==> src/rtl/serial_paralelo_rx_pkg.sv <==
// Shared constants and state encoding for the serial-to-parallel receive lane.
//   COM_SYM : alignment / idle symbol
//   SKP_SYM : skip symbol, reserved for a later revision
//   state_e : lock FSM states of the byte aligner
package serial_paralelo_rx_pkg;

   localparam logic [7:0] COM_SYM = 8'hBC;
   localparam logic [7:0] SKP_SYM = 8'h7C;

   typedef enum logic [1:0] {
      ST_SEARCH = 2'd0,
      ST_ALIGN  = 2'd1,
      ST_LOCKED = 2'd2
   } state_e;

endpackage

==> src/rtl/serial_paralelo_rx_aligner.sv <==
// Byte aligner: shift register, bit counter and COM lock FSM.
//   clk_32f_i        bit clock
//   rst_n_i          async active-low reset
//   data_in_serial_i serial input, MSB first
//   cand_o           candidate byte {sr[6:0], data_in_serial}
//   boundary_o       high on the edge that samples the 8th bit of an aligned byte (LOCKED only)
//   active_o         lane locked
module serial_paralelo_rx_aligner
   import serial_paralelo_rx_pkg::*;
#(
   parameter logic [7:0] COM        = COM_SYM,
   parameter int         LOCK_COUNT = 4
) (
   input  logic       clk_32f_i,
   input  logic       rst_n_i,
   input  logic       data_in_serial_i,
   output logic [7:0] cand_o,
   output logic       boundary_o,
   output logic       active_o
);

   localparam logic [3:0] LOCK_N = 4'(LOCK_COUNT);

   state_e     state_q, state_d;
   logic [7:0] sr_q;
   logic [2:0] bit_cnt_q, bit_cnt_d;
   logic [3:0] com_cnt_q, com_cnt_d;
   logic       is_com;

   assign cand_o = {sr_q[6:0], data_in_serial_i};
   assign is_com = (cand_o == COM);

   // state register (plus datapath registers that advance with it)
   always_ff @(posedge clk_32f_i or negedge rst_n_i) begin
      if (!rst_n_i) begin
         state_q   <= ST_SEARCH;
         sr_q      <= '0;
         bit_cnt_q <= '0;
         com_cnt_q <= '0;
      end else begin
         state_q   <= state_d;
         sr_q      <= cand_o;
         bit_cnt_q <= bit_cnt_d;
         com_cnt_q <= com_cnt_d;
      end
   end

   // next-state logic
   always_comb begin
      state_d   = state_q;
      com_cnt_d = com_cnt_q;
      bit_cnt_d = bit_cnt_q + 3'd1;
      case (state_q)
         ST_SEARCH: begin
            // sliding compare; a hit restarts the bit counter so the next 8 bits form a byte
            if (is_com) begin
               state_d   = ST_ALIGN;
               com_cnt_d = 4'd1;
               bit_cnt_d = 3'd0;
            end
         end
         ST_ALIGN: begin
            if (bit_cnt_q == 3'd7) begin
               if (is_com) begin
                  if (com_cnt_q + 4'd1 == LOCK_N) state_d = ST_LOCKED;
                  else                            com_cnt_d = com_cnt_q + 4'd1;
               end else begin
                  state_d   = ST_SEARCH;
                  com_cnt_d = 4'd0;
               end
            end
         end
         default: ;  // LOCKED is left only through reset
      endcase
   end

   // output logic
   always_comb begin
      active_o   = (state_q == ST_LOCKED);
      boundary_o = (state_q == ST_LOCKED) && (bit_cnt_q == 3'd7);
   end

endmodule

==> src/rtl/serial_paralelo_rx.sv <==
// Receive-lane front end: aligns the serial stream on COM, then rebuilds
// data bytes and packs them into 32-bit words (first byte in [31:24]).
//   clk_32f         bit clock
//   reset           async active-low reset
//   data_in_serial  serial input, MSB first
//   active          lane locked
//   data_out_byte   last recovered data byte, valid_byte pulses when new
//   data_out_word   last assembled word, valid_word pulses when new
//   word_drop       pulse when an idle COM discards a partial word
module serial_paralelo_rx
   import serial_paralelo_rx_pkg::*;
#(
   parameter logic [7:0] COM        = COM_SYM,
   parameter int         LOCK_COUNT = 4
) (
   input  logic        clk_32f,
   input  logic        reset,
   input  logic        data_in_serial,
   output logic        active,
   output logic [7:0]  data_out_byte,
   output logic        valid_byte,
   output logic [31:0] data_out_word,
   output logic        valid_word,
   output logic        word_drop
);

   logic [7:0]  cand;
   logic        boundary;

   logic [1:0]  idx_q, idx_d;
   logic [31:0] buf_q, buf_d;
   logic [7:0]  byte_q, byte_d;
   logic [31:0] word_q, word_d;
   logic        vb_q, vb_d, vw_q, vw_d, drop_q, drop_d;

   serial_paralelo_rx_aligner #(
      .COM        (COM),
      .LOCK_COUNT (LOCK_COUNT)
   ) u_aligner (
      .clk_32f_i        (clk_32f),
      .rst_n_i          (reset),
      .data_in_serial_i (data_in_serial),
      .cand_o           (cand),
      .boundary_o       (boundary),
      .active_o         (active)
   );

   always_comb begin
      idx_d  = idx_q;
      buf_d  = buf_q;
      byte_d = byte_q;
      word_d = word_q;
      vb_d   = 1'b0;
      vw_d   = 1'b0;
      drop_d = 1'b0;
      if (boundary) begin
         if (cand == COM) begin
            // idle symbol; anything collected so far is an incomplete word
            if (idx_q != 2'd0) begin
               drop_d = 1'b1;
               idx_d  = 2'd0;
            end
         end else begin
            byte_d = cand;
            vb_d   = 1'b1;
            idx_d  = idx_q + 2'd1;
            case (idx_q)
               2'd0:    buf_d[31:24] = cand;
               2'd1:    buf_d[23:16] = cand;
               2'd2:    buf_d[15:8]  = cand;
               default: begin
                  word_d = {buf_q[31:8], cand};
                  vw_d   = 1'b1;
               end
            endcase
         end
      end
   end

   always_ff @(posedge clk_32f or negedge reset) begin
      if (!reset) begin
         idx_q  <= '0;
         buf_q  <= '0;
         byte_q <= '0;
         word_q <= '0;
         vb_q   <= 1'b0;
         vw_q   <= 1'b0;
         drop_q <= 1'b0;
      end else begin
         idx_q  <= idx_d;
         buf_q  <= buf_d;
         byte_q <= byte_d;
         word_q <= word_d;
         vb_q   <= vb_d;
         vw_q   <= vw_d;
         drop_q <= drop_d;
      end
   end

   assign data_out_byte = byte_q;
   assign valid_byte    = vb_q;
   assign data_out_word = word_q;
   assign valid_word    = vw_q;
   assign word_drop     = drop_q;

endmodule

==> config.mk <==
export PLATFORM = ihp-sg13g2
export DESIGN_NAME = serial_paralelo_rx
export DESIGN_NICKNAME = d
export VERILOG_FILES = /design/src/rtl/serial_paralelo_rx_pkg.sv /design/src/rtl/serial_paralelo_rx_aligner.sv /design/src/rtl/serial_paralelo_rx.sv
export SDC_FILE = /design/constraint.sdc
export NUM_CORES = 1
export LEC_CHECK = 0
export BUFFER_PORTS_ARGS = -buffer_cell sg13g2_buf_4
export CORE_ASPECT_RATIO = 1.5
export CORE_MARGIN = 20
export CORE_UTILIZATION = 40
export CTS_CLUSTER_DIAMETER = 40
export DETAILED_ROUTE_END_ITERATION = 7
export HOLD_SLACK_MARGIN = 0.05
export MAX_ROUTING_LAYER = Metal4
export PLACE_DENSITY_LB_ADDON = 0.08
export SYNTH_ARGS = -nofsm -noshare
export SYNTH_HDL_FRONTEND = slang
export SYNTH_SLANG_ARGS = --single-unit
==> constraint.sdc <==
create_clock -name clk_32f -period 2.3 [get_ports clk_32f]
set_input_delay 0.46 -clock clk_32f [delete_from_list [all_inputs] [get_ports clk_32f]]
set_output_delay 0.46 -clock clk_32f [all_outputs]
set_load 0.1 [all_outputs]
After elaboration in Yosys (flattened, before gate mapping)
Index checks and enable logic that the tools add are counted.
{"block": "word_totals", "ff_bits": 85, "in_bits": 3, "out_inout_bits": 44, "wordCells": 66}
{"block": "op_classes", "addsub": 3, "eq_ne": 12, "mux": 22, "bitwise_logic": 2, "reduce_logical": 14}
{"op": "two-way mux 4 bit", "n": 4}
{"op": "two-way mux 2 bit", "n": 6}
{"op": "AND reduction 3 bit", "n": 4}
{"op": "== test 8 bit (second input constant)", "n": 1}
{"op": "two-way mux 1 bit", "n": 8}
{"op": "one-hot mux 4 bit (2 select lines)", "n": 1}
{"op": "AND reduction 4 bit", "n": 2}
{"op": "two-way mux 3 bit", "n": 2}
{"op": "!= test 3 bit (second input constant)", "n": 2}
{"op": "adder 4 x 1 -> 4 bit (second input constant)", "n": 1}
{"op": "== test 2 x 1 -> 1 bit (second input constant)", "n": 2}
{"op": "== test 2 bit (second input constant)", "n": 2}
{"op": "== test 4 x 3 -> 1 bit (second input constant)", "n": 1}
{"op": "zero test 2 bit", "n": 2}
{"op": "!= test 2 x 1 -> 1 bit (second input constant)", "n": 2}
{"op": "one-hot mux 2 bit (2 select lines)", "n": 1}
{"op": "AND reduction 2 bit", "n": 2}
{"op": "nonzero test 2 bit", "n": 2}
{"op": "adder 3 x 1 -> 3 bit (second input constant)", "n": 1}
{"op": "== test 3 bit (second input constant)", "n": 1}
{"op": "OR reduction 3 bit", "n": 1}
{"op": "adder 2 x 1 -> 2 bit (second input constant)", "n": 1}
{"op": "!= test 2 bit (second input constant)", "n": 1}
{"op": "inverter 1 bit", "n": 2}
{"op": "logical AND 1 bit", "n": 1}

Logic depth before layout (Yosys ltp)
Gate-level depths: netlist (run 1).
{"block": "logic_depth", "ltp_word": 6, "depth_mapped": 7, "mapped_depth_nobuf": 5}

Hierarchy
A second synthesis (run 1) with hierarchy kept.
{"block": "hier_totals", "cells_unflattened": 232, "area_unflattened_um2": 6236.1}
{"mod": "serial_paralelo_rx", "n_inst": 1, "cells_per_inst": 159, "area_each_um2": 4868.0, "seq_area_each_um2": 3380.2}
{"mod": "serial_paralelo_rx_aligner", "n_inst": 1, "cells_per_inst": 73, "area_each_um2": 1368.1, "seq_area_each_um2": 783.8}

Least setup slack after synthesis (run 1)
Ideal clock, no wire load.
{"block": "synth_timing", "path_kind": "reg-to-reg", "from": "reg u_aligner.state_q[1]", "to": "reg word_q[10], in the netlist data_out_word[10]", "setup_ns": 0.126, "arrival_ns": 1.535, "slack_ns": 0.639, "stages_incl_launch_ff": 8, "path_buffers": 2, "path_cell_list": "dfrbpq_1 nor2b_2 nand4_1 nor2_2 and3_1 buf_4 buf_8 mux2_1"}
{"block": "synth_via", "elab_chain_len": 3}
{"element": "start, declared", "line": "serial_paralelo_rx_aligner.sv:24", "rtl": "state_e state_q, state_d;"}
{"element": "start signal, assigned", "line": "serial_paralelo_rx_aligner.sv:41", "rtl": "state_q <= state_d;"}
{"element": "== test 2 bit"}
{"element": "named net active", "line": "serial_paralelo_rx.sv:19", "rtl": "output logic active,"}
{"element": "logical AND 1 bit", "line": "serial_paralelo_rx_aligner.sv:80", "rtl": "boundary_o = (state_q == ST_LOCKED) && (bit_cnt_q == 3'd7);"}
{"element": "AND reduction 3 bit (no source line)"}
{"element": "end signal, assigned", "line": "serial_paralelo_rx.sv:93", "rtl": "word_q <= word_d;"}
{"element": "end, declared", "line": "serial_paralelo_rx.sv:33", "rtl": "logic [31:0] word_q, word_d;"}
The timed path passes the listed nets, and every way through them passes these cells.
A chain may end at the register's enable or synchronous reset.

Worst setup path after layout (run 1)
{"block": "layout_timing", "from": "reg u_aligner.sr_q[2]", "to": "reg word_q[6], in the netlist data_out_word[6]"}
{"block": "layout_via", "elab_chain_len": 3}
{"element": "start, declared", "line": "serial_paralelo_rx_aligner.sv:25", "rtl": "logic [7:0] sr_q;"}
{"element": "start signal, assigned", "line": "serial_paralelo_rx_aligner.sv:42", "rtl": "sr_q <= cand_o;"}
{"element": "== test 8 bit", "line": "serial_paralelo_rx.sv:57", "rtl": "if (cand == COM) begin"}
{"element": "inverter 1 bit (no source line)"}
{"element": "AND reduction 3 bit (no source line)"}
No other way between the ends.

==> impl_results.md, run 1 <==
- Reg2reg path depth: 6
- Final setup violation count: 0
- Site row count: 39
- Syn Nets: 222
- Global route overflow: 0
- Design Area, Final: 7570 um2
- Detail Route Antenna Nets: 0
- Top-count cell post-synth: dfrbpq_1
- First-pass GRT wire length: 15.1 mm
- Syn Inst Count: 219
- Util after Layout: 0.514
- Well Taps: 0
- FMAX: 584 MHz
- Max-fanout violation count: 1
- Total power: 5660 uW
- Setup Buffers After CTS: 0
- Crit-path max cell delay: 0.31 ns
- DR vias/cell: 6.18
- RSZ-0062 raised after global routing: no
- Tot GR Track Use: 0.0745
- Total CTS buffers: 17
- Final Cycle Share: 0.745
- Nature of the critical path startpoint: flop
- Average wire per standard cell: 31.2 um
- Clock Path Buffers: 2
- Sequential area share after synthesis: 0.690
- Fill cell count: 793
- Top cell type's share of synthesized area: 0.690
- Final worst path period need: 1.71 ns
- Worst path cell trace: nand4_1, nor4_2, nor2_2, and3_1, buf_1, mux2_1
- Die W: 140 um
- Worst Min Path Start: data_in_serial
- Placed wire-length estimate: 7.02 mm
- Buf/Inv on CP: 1
- Yosys reg bits: 85
- Drt initial violations: 67
- Synthesized area per cell: 27.6 um2
- TritonCTS clock tree: done
- Synth warnings: 1
- Initial antenna violation count: 0
- Largest net degree at the start of global routing: 17
- Share of post-route cells with drive strength above 1: 0.224
- Worst min path class: input pin to flop
- Clk sinks: 85
- TNS Setup: 0 ns
- Critical Path End Type: flop
- CP max-delay cell: nor4_2
- Crit path arrival time: 1.88 ns
- Worst-Skew Late Latency: 0.29 ns
- Fin. Hold Viols: 0
- First-pass DRT Iterations: 4
- Buffers on Ports: 46
- Post-cts repair resize count: 0
- Core area: 14700 um2
- Initial core utilization: 0.410
- Top post-synthesis cells by area: dfrbpq_1 69%, mux2_1 20%, o21ai_1 1.2%
- Vias in the first global route: 2117
- Layout Nets: 302
- Power Dens Cells: 748 nW/um2
- WL final: 9.61 mm
- Synth top cells by count: 85 x dfrbpq_1, 65 x mux2_1, 8 x o21ai_1, 7 x nand2_1
- Die ar.: 26700 um2
- Netlist cell types: 28
- CTS clock-pin slew for the worst setup and hold paths: 0.03 ns
- # IOs: 47
- Synth Flop Type: dfrbpq_1
- Leak: 0.506 uW
- Die height: 190 um
- Drt drc: 0
- Syn Std Cell Area: 6040 um2
- Fin Clk Skew: 0.00370 ns
- Max Cap Viol: 0
- Final RePlAce weighted congestion: 0.601
- Sequential Area: 4160 um2
- Synth area leader: dfrbpq_1
- H-tree depth: 4
- Peak VDD IR: 0.00715 V
- Outcome: complete, but fails checks
- Worst hold stages: 1
- Fin Hold WS: 0.292 ns
- R2R Setup Slk: 0.59 ns
- Multi-input gate area: 1740 um2
- Failing checks: max-fanout violations
- DR vias: 1902
- Crit Path Category: flop to flop
- Worst r2r src: u_aligner.sr_q[2]$_DFF_PN0_
- CP Data Required Time: 2.47 ns
- Delay-heaviest family, CP: simple AND/OR/NAND/NOR gates
- Area after DPL: 6760 um2
- Max-slew violations: 0
- Crit Path Max Fanout: 8
- R2R Path End: data_out_word[6]$_DFFE_PN0P_
- Worst Tran Pin Value: 0.655 ns
- Inserted Diodes: 0
- Area growth syn-to-layout: 25.4%
- Slew HR: 0.739
- Post-CTS Hold Buffers: 0
- Root buffer cell: buf_8
- Hold Path End: u_aligner.sr_q[0]$_DFF_PN0_
[worst max path at each step]
stage,from,to,depth (start not counted)
after floorplan,u_aligner.state_q[1]$_DFFE_PN0P_,data_out_word[10]$_DFFE_PN0P_,7
after global placement,data_in_serial,data_out_word[6]$_DFFE_PN0P_,6
after detailed placement,data_in_serial,data_out_word[10]$_DFFE_PN0P_,6
after CTS,u_aligner.sr_q[2]$_DFF_PN0_,data_out_word[6]$_DFFE_PN0P_,6
after global routing,u_aligner.sr_q[2]$_DFF_PN0_,data_out_word[9]$_DFFE_PN0P_,6
final,u_aligner.sr_q[2]$_DFF_PN0_,data_out_word[6]$_DFFE_PN0P_,6
[sequential cells by signal, summed over array words and instances, names as in the netlist]
register and cells:
valid_word 1, idx_q 2, u_aligner.com_cnt_q 4, data_out_word 32, u_aligner.sr_q 7, word_drop 1, u_aligner.state_q 2, data_out_byte 8
valid_byte 1, buf_q 24, u_aligner.bit_cnt_q 3
[final cells by class]
| cell class | count | area share |
|---|---|---|
| Timing Repair Buffer | 69 | 0.111 |
| Clock buffer | 17 | 0.0990 |
| Inverter | 3 | 0.00216 |
| Multi-Input combinational cell | 123 | 0.230 |
| Clock inverter | 11 | 0.00791 |
| Sequential cell | 85 | 0.550 |
[layer usage]
metal,routed length (um),vias to the layer above,GRT usage
Metal1,-,1022,-
Metal2,5470,866,0.139
Metal3,4060,14,0.0821
Metal4,81,0,0
Metal5,0,-,-
[stage by stage]
stage | cells | worst slack (ns)
6_report | 308 | 0.588
4_1_cts | 308 | 0.533
3_3_place_gp | 280 | 0.505
2_1_floorplan | 219 | 0.639
5_1_grt | 308 | 0.366
3_5_place_dp | 280 | 0.501
[worst register-to-register path, delay by kind of cell, from the launching register on]
family	cells	stage delay (ns)
buf+inv	1	0.22
flops	1	0.29
mux	1	0.18
simple gates	4	0.91
[cells in the final DEF, fill, tap and decap left out, types with 2 or more instances in the layout]
master	synthesis	layout
nor4_1	2	2
and2_1	3	3
inv_1	3	14
nand2_1	7	7
buf_16	0	16
buf_1	3	21
nand3_1	5	5
a21oi_1	6	6
o21ai_1	8	8
and3_1	3	3
nor3_1	2	2
mux2_1	65	65
nand4_1	2	2
buf_4	1	46
nor2_1	6	6
dfrbpq_1	85	85
nand2b_1	4	4
buf_2	1	2
[report_power, final]
part,internal [uW],switching [uW],total [uW]
combinational,427,945,1370
sequential,2600,175,2770
clock,1050,458,1510
[cell families after synthesis]
group           after synthesis  share of synthesized area
mux                          65                      0.195
buf+inv                      11                     0.0219
simple gates                 42                     0.0670
compound gates               14                     0.0210
xor+xnor                      2                    0.00481
flops                        85                      0.690
No activity file was read; power rests on OpenSTA's default activity.
==> inputs of run 2 (changes only) <==
==> constraint.sdc (replaced) <==
create_clock -name clk_32f -period 1.67 [get_ports clk_32f]
set_input_delay 0.334 -clock clk_32f [delete_from_list [all_inputs] [get_ports clk_32f]]
set_output_delay 0.334 -clock clk_32f [all_outputs]
set_load 0.1 [all_outputs]
==> run 2 against run 1 <==
The run still ends with max-fanout violations unresolved. Flip-flop and latch count did not move. Clock-buffer cell count unchanged. Setup slack got worse by 0.32 ns. Routed wire length up 1.6%. Register-to-register slack worse by 0.32 ns. Global-route usage up 0.058 points. Hold slack worse by 0.13 ns. Highest routed layer unchanged.
==> impl_results.md, run 2 (synthesis results as in run 1) <==
- Buf/Inv on CP: 1 (unchanged)
- Worst-Skew Late Latency: 0.30 ns (about the same)
- Nature of the critical path startpoint: flop
- Max-slew violations: 0 (unchanged)
- Crit. Startpoint: u_aligner.state_q[1]$_DFFE_PN0P_
- Worst Min Path Start: data_in_serial
- Max-fanout violation count: 1 (unchanged)
- Detail Route Antenna Nets: 0 (unchanged)
- Post-cts repair resize count: 0 (unchanged)
- Total CTS buffers: 17 (unchanged)
- DR vias/cell: 5.95 (-3.7%)
- Drt drc: 0 (unchanged)
- Util after Layout: 0.521 (+0.00678)
- Buffers on Ports: 46 (unchanged)
- Layout Nets: 313 (+3.6%)
- Slew HR: 0.871 (+0.132)
- RSZ-0062 raised after global routing: no
- Drt initial violations: 96 (+43%)
- Clk sinks: 85 (unchanged)
- Max Cap Viol: 0 (unchanged)
- Critical Path End Type: flop
- Power Dens Cells: 1020 nW/um2 (+36%)
- Crit path arrival time: 1.58 ns (-0.30 ns)
- CP max-delay cell: and3_1
- Crit-path max cell delay: 0.29 ns (-0.02 ns)
- Tot GR Track Use: 0.0751 (+0.000578)
- Average wire per standard cell: 30.6 um (-1.9%)
- Vias in the first global route: 2151 (+1.6%)
- Clock Path Buffers: 2 (unchanged)
- Crit Path Max Fanout: 8 (unchanged)
- H-tree depth: 4 (unchanged)
- # IOs: 47 (unchanged)
- First-pass DRT Iterations: 4 (unchanged)
- TNS Setup: 0 ns (unchanged)
- Final RePlAce weighted congestion: 0.605 (+0.72%)
- Final Cycle Share: 0.842 (+0.0974)
- Peak VDD IR: 0.00539 V (-25%)
- Worst min path class: input pin to flop
- CTS clock-pin slew for the worst setup and hold paths: 0.03 ns (about the same)
- Area growth syn-to-layout: 27.0%
- Worst Tran Pin Value: 0.324 ns (-0.331 ns)
- TritonCTS clock tree: done
- Post-CTS Hold Buffers: 0 (unchanged)
- Worst path cell trace: nor2b_2, nand4_1, nor2_2, and3_1, buf_4, mux2_1
- Die height: 190 um (unchanged)
- First-pass GRT wire length: 15.0 mm (-0.57%)
- Fin Clk Skew: 0.00922 ns (+0.00552 ns)
- Delay-heaviest family, CP: simple AND/OR/NAND/NOR gates
- Well Taps: 0 (unchanged)
- Core area: 14700 um2 (unchanged)
- Setup Buffers After CTS: 0 (unchanged)
- FMAX: 711 MHz (+22%)
- Inserted Diodes: 0 (unchanged)
- Initial core utilization: 0.410 (unchanged)
- Placed wire-length estimate: 7.24 mm (+3.1%)
- Initial antenna violation count: 0 (unchanged)
- Max reg flops: 32 (unchanged)
- Largest net degree at the start of global routing: 17 (unchanged)
- Outcome: complete, but fails checks
- DR vias: 1898 (-0.21%)
- Die ar.: 26700 um2 (unchanged)
- Most frequent cells in the layout: 85 x dfrbpq_1, 65 x mux2_1, 48 x buf_4
- Final worst path period need: 1.41 ns (-0.306 ns)
- Commonest non-fill, non-tap cell in the layout: dfrbpq_1
- Leak: 0.502 uW (-0.85%)
- WL final: 9.76 mm (+1.6%)
- Share of post-route cells with drive strength above 1: 0.232 (+0.00795)
- Root buffer cell: buf_8
- Crit Path Category: flop to flop
- Final setup violation count: 0 (unchanged)
- Failing checks: max-fanout violations
- Die W: 140 um (unchanged)
- Site row count: 39 (unchanged)
- Worst r2r src: u_aligner.state_q[1]$_DFFE_PN0P_
- Global route overflow: 0 (unchanged)
- CP Data Required Time: 1.84 ns (-0.63 ns)
- Fin. Hold Viols: 0 (unchanged)
## run 2: cell count changes in the layout (fill, tap and decap cells not counted), sizes merged
cell | before | now
buf | 86 | 97
## run 2: metrics by stage
step / total power [uW] / hold slack [ns] / std cells / instance area, um2 / worst slack (ns)
final: 7800 / 0.166 / 319 / 7670 / 0.264
after detailed placement: 5780 / 0.311 / 291 / 6860 / 0.257
after floorplan: 5200 / 0.238 / 219 / 6040 / 0.00945
after global placement: 5770 / 0.297 / 291 / 6860 / 0.274
after CTS: 7880 / 0.154 / 319 / 7670 / 0.244
after global routing: 8050 / 0.147 / 319 / 7670 / 0.117
## run 2: worst register-to-register path, delay by kind of cell, from the launching register on
family                 cells  stage delay (ns)
muxes                      1             0.18
DFF                        1             0.21
buffers and inverters      1             0.20
and+or+nand+nor            4             0.69
## run 2: final timing paths
kind / end / slack [ns] / depth (start not counted)
max: data_out_word[10]$_DFFE_PN0P_ / 0.26 / 6
min: u_aligner.sr_q[0]$_DFF_PN0_ / 0.17 / 1
max reg2reg: data_out_word[10]$_DFFE_PN0P_ / 0.26 / 6
min reg2reg: data_out_word[26]$_DFFE_PN0P_ / 0.31 / 1
max in group asynchronous: data_out_word[27]$_DFFE_PN0P_ / 0.88 / 3
min in group asynchronous: u_aligner.sr_q[2]$_DFF_PN0_ / 0.26 / 1
## run 2: final cells by class
| type | instances | area [um2] |
|---|---|---|
| fill | 787 | 7050 |
| sequential | 85 | 4160 |
| multi-input combinational | 123 | 1740 |
| timing repair buffer | 80 | 938 |
| clock buffer | 17 | 749 |
| clock inverter | 11 | 59.9 |
| inverter | 3 | 16.3 |
## run 2: layer usage
metal | global-route usage | vias to the layer above | share of wire | wire [um]
Metal1 | - | 1039 | - | -
Metal2 | 0.141 | 848 | 0.56 | 5460
Metal4 | 0 | 0 | 0.0068 | 66
Metal3 | 0.0818 | 11 | 0.43 | 4230
Metal5 | - | - | 0 | 0
## run 2: report_power, final
| part | internal [uW] | switching (uW) | total, uW |
|---|---|---|---|
| clock | 1450 | 635 | 2090 |
| sequential | 3580 | 232 | 3810 |
| combinational | 592 | 1310 | 1910 |
| total | 5620 | 2180 | 7800 |
==> inputs of run 3 (changes only) <==
==> constraint.sdc (replaced) <==
create_clock -name clk_32f -period 1.5 [get_ports clk_32f]
set_input_delay 0.3 -clock clk_32f [delete_from_list [all_inputs] [get_ports clk_32f]]
set_output_delay 0.3 -clock clk_32f [all_outputs]
set_load 0.1 [all_outputs]
==> run 3 against run 2 <==
The run still ends with max-fanout violations unresolved. Sequential share of layout area is 0.40 points lower. Fmax increased by 2.6%. Clock power grew 11%. Sequential power rose by 11%. Global-route usage grew 0.063 points. Routed wire length increased by 1.6%. Combinational power is 12% higher. Cell count grew 0.63%. First-iteration DRC count down 38%. Clock skew is 0.0044 ns lower. Largest cell class unchanged. Via count increased by 0.95%.
==> impl_results.md, run 3 (synthesis results as in run 1) <==
- Outcome: complete, but fails checks
- Failing checks: max-fanout violations
- Total power: 8700 uW (+11%)
- WL Metal3: 4.22 mm (-0.17%)
- Pre-CTS setup slack: 0.138 ns (-0.119 ns)
- Setup Buffers After CTS: 0 (unchanged)
- Initial antenna violation count: 0 (unchanged)
- Util after Layout: 0.525 (+0.00407)
- Core area: 14700 um2 (unchanged)
- Combinational Power Share: 0.246 (+0.002)
- Final setup violation count: 0 (unchanged)
- Power Dens Cells: 1130 nW/um2 (+11%)
- Total CTS buffers: 17 (unchanged)
- Fin. Hold Viols: 0 (unchanged)
- Fin Clk Skew: 0.00479 ns (-0.00442 ns)
- Crit path arrival time: 1.54 ns (-0.04 ns)
- Most frequent cells in the layout: 84 x dfrbpq_1, 65 x mux2_1, 47 x buf_4
- Max reg flops: 32 (unchanged)
- Buffers on Ports: 46 (unchanged)
- Area after DPL: 6920 um2 (+0.87%)
- Clock Path Buffers: 2 (unchanged)
- Peak VDD IR: 0.00784 V (+45%)
- FMAX: 730 MHz (+2.6%)
- Initial core utilization: 0.410 (unchanged)
- Tot GR Track Use: 0.0757 (+0.000631)
- Clk sinks: 85 (unchanged)
- Crit Path Max Fanout: 8 (unchanged)
- Inserted Diodes: 0 (unchanged)
- CP max-delay cell: and3_1
- Worst-Skew Late Latency: 0.29 ns (about the same)
- WL final: 9.91 mm (+1.6%)
- Max-fanout violation count: 1 (unchanged)
- DR vias/cell: 5.97 (+0.32%)
- Well Taps: 0 (unchanged)
- Average wire per standard cell: 30.9 um (+0.98%)
- Uppermost layer routed: Metal4
- Crit Path Category: flop to flop
- CP Data Required Time: 1.67 ns (-0.17 ns)
- First-pass GRT wire length: 15.3 mm (+2.1%)
- Worst min path class: input pin to flop
- DR WL Metal4: 73 um (+11%)
- Site row count: 39 (unchanged)
- Root buffer cell: buf_8
- Switching power: 2440 uW (+12%)
- Pint: 6260 uW (+11%)
- Critical Path End Type: flop
- Die ar.: 26700 um2 (unchanged)
- Final RePlAce weighted congestion: 0.631 (+4.3%)
- RSZ-0062 raised after global routing: no
- Fin Hold WS: 0.137 ns (-0.0286 ns)
- Area growth syn-to-layout: 28.0%
- Layout Nets: 315 (+0.64%)
- # IOs: 47 (unchanged)
- Sequential Power Share: 0.487 (about the same)
- Max-slew violations: 0 (unchanged)
- Placed wire-length estimate: 7.34 mm (+1.3%)
- Buf/Inv on CP: 1 (unchanged)
- Leak: 0.502 uW (about the same)
- Post-route setup slack: 0.130 ns (-0.134 ns)
- Detail Route Antenna Nets: 0 (unchanged)
- Global route overflow: 0 (unchanged)
- Largest net degree at the start of global routing: 17 (unchanged)
- Slew HR: 0.886 (+0.0151)
- Post-cts repair resize count: 0 (unchanged)
- Share of post-route cells with drive strength above 1: 0.243 (+0.0110)
- Clock power share: 0.267 (about the same)
- First-pass DRT Iterations: 4 (unchanged)
- Design Area, Final: 7730 um2 (+0.78%)
- Die W: 140 um (unchanged)
- Worst Tran Pin Value: 0.286 ns (-0.0379 ns)
- H-tree depth: 4 (unchanged)
- Die height: 190 um (unchanged)
- Crit-path max cell delay: 0.31 ns (+0.02 ns)
- Max Cap Viol: 0 (unchanged)
- Final Cycle Share: 0.913 (+0.0716)
- Final worst path period need: 1.37 ns (-0.0357 ns)
- WL Metal2: 5.62 mm (+2.9%)
- Drt drc: 0 (unchanged)
- Delay-heaviest family, CP: simple AND/OR/NAND/NOR gates
- Net Sw Frac: 0.280 (+0.000577)
- Drt initial violations: 60 (-38%)
- Worst path cell trace: nor2b_2, nand4_1, nor2_2, and3_1, buf_2, mux2_1
- Nature of the critical path startpoint: flop
- TritonCTS clock tree: done
- CTS clock-pin slew for the worst setup and hold paths: 0.03 ns (about the same)
- DR vias: 1916 (+0.95%)
- Commonest non-fill, non-tap cell in the layout: dfrbpq_1
- Post-CTS Hold Buffers: 0 (unchanged)
- Vias in the first global route: 2104 (-2.2%)
==> run 3: cell types whose count changed in the layout (fill, tap and decap cells not counted) <==
cell / delta
dfrbpq_2: +1
buf_4: -1
buf_2: +1
buf_1: -1
dfrbpq_1: -1
buf_8: +3
==> run 3: final cells by class <==
class	instances	area, um2
fill	775	6990
multi-input combinational	123	1740
timing repair buffer	82	996
sequential	85	4170
clock buffer	17	749
clock inverter	11	59.9
inverter	3	16.3
==> run 3: final timing paths <==
kind	start	to	slack, ns	cells past startpoint
hold / removal	data_in_serial	u_aligner.sr_q[0]$_DFF_PN0_	0.14	1
hold reg to reg	u_aligner.com_cnt_q[1]$_DFFE_PN0P_	u_aligner.com_cnt_q[1]$_DFFE_PN0P_	0.31	1
setup reg to reg	u_aligner.state_q[1]$_DFFE_PN0P_	data_out_word[14]$_DFFE_PN0P_	0.13	6
max in group asynchronous	reset	buf_q[28]$_DFFE_PN0P_	0.82	3
min in group asynchronous	reset	buf_q[10]$_DFFE_PN0P_	0.23	1
setup / recovery	u_aligner.state_q[1]$_DFFE_PN0P_	data_out_word[14]$_DFFE_PN0P_	0.13	6
==> run 3: power by group through the flow <==
| stage | Clock (uW) | Sequential, uW | Combinational (uW) |
|---|---|---|---|
| 6_report | 2320 | 4240 | 2140 |
| 5_1_grt | 2450 | 4300 | 2220 |
| 4_1_cts | 2360 | 4250 | 2170 |
| 3_5_place_dp | 0 | 4280 | 2160 |
| 3_3_place_gp | 0 | 4280 | 2160 |
| 2_1_floorplan | 0 | 5420 | 360 |
==> run 3: layer usage <==
layer	up-vias	GRT usage
Metal1	1046	-
Metal2	854	0.144
Metal3	16	0.0814
Metal4	0	0
Metal5	-	-
==> run 3: stage by stage <==
stage	instances	setup TNS [ns]
after floorplan	219	-5.03
after global placement	293	0
after detailed placement	293	0
after CTS	321	0
after global routing	321	0
final	321	0
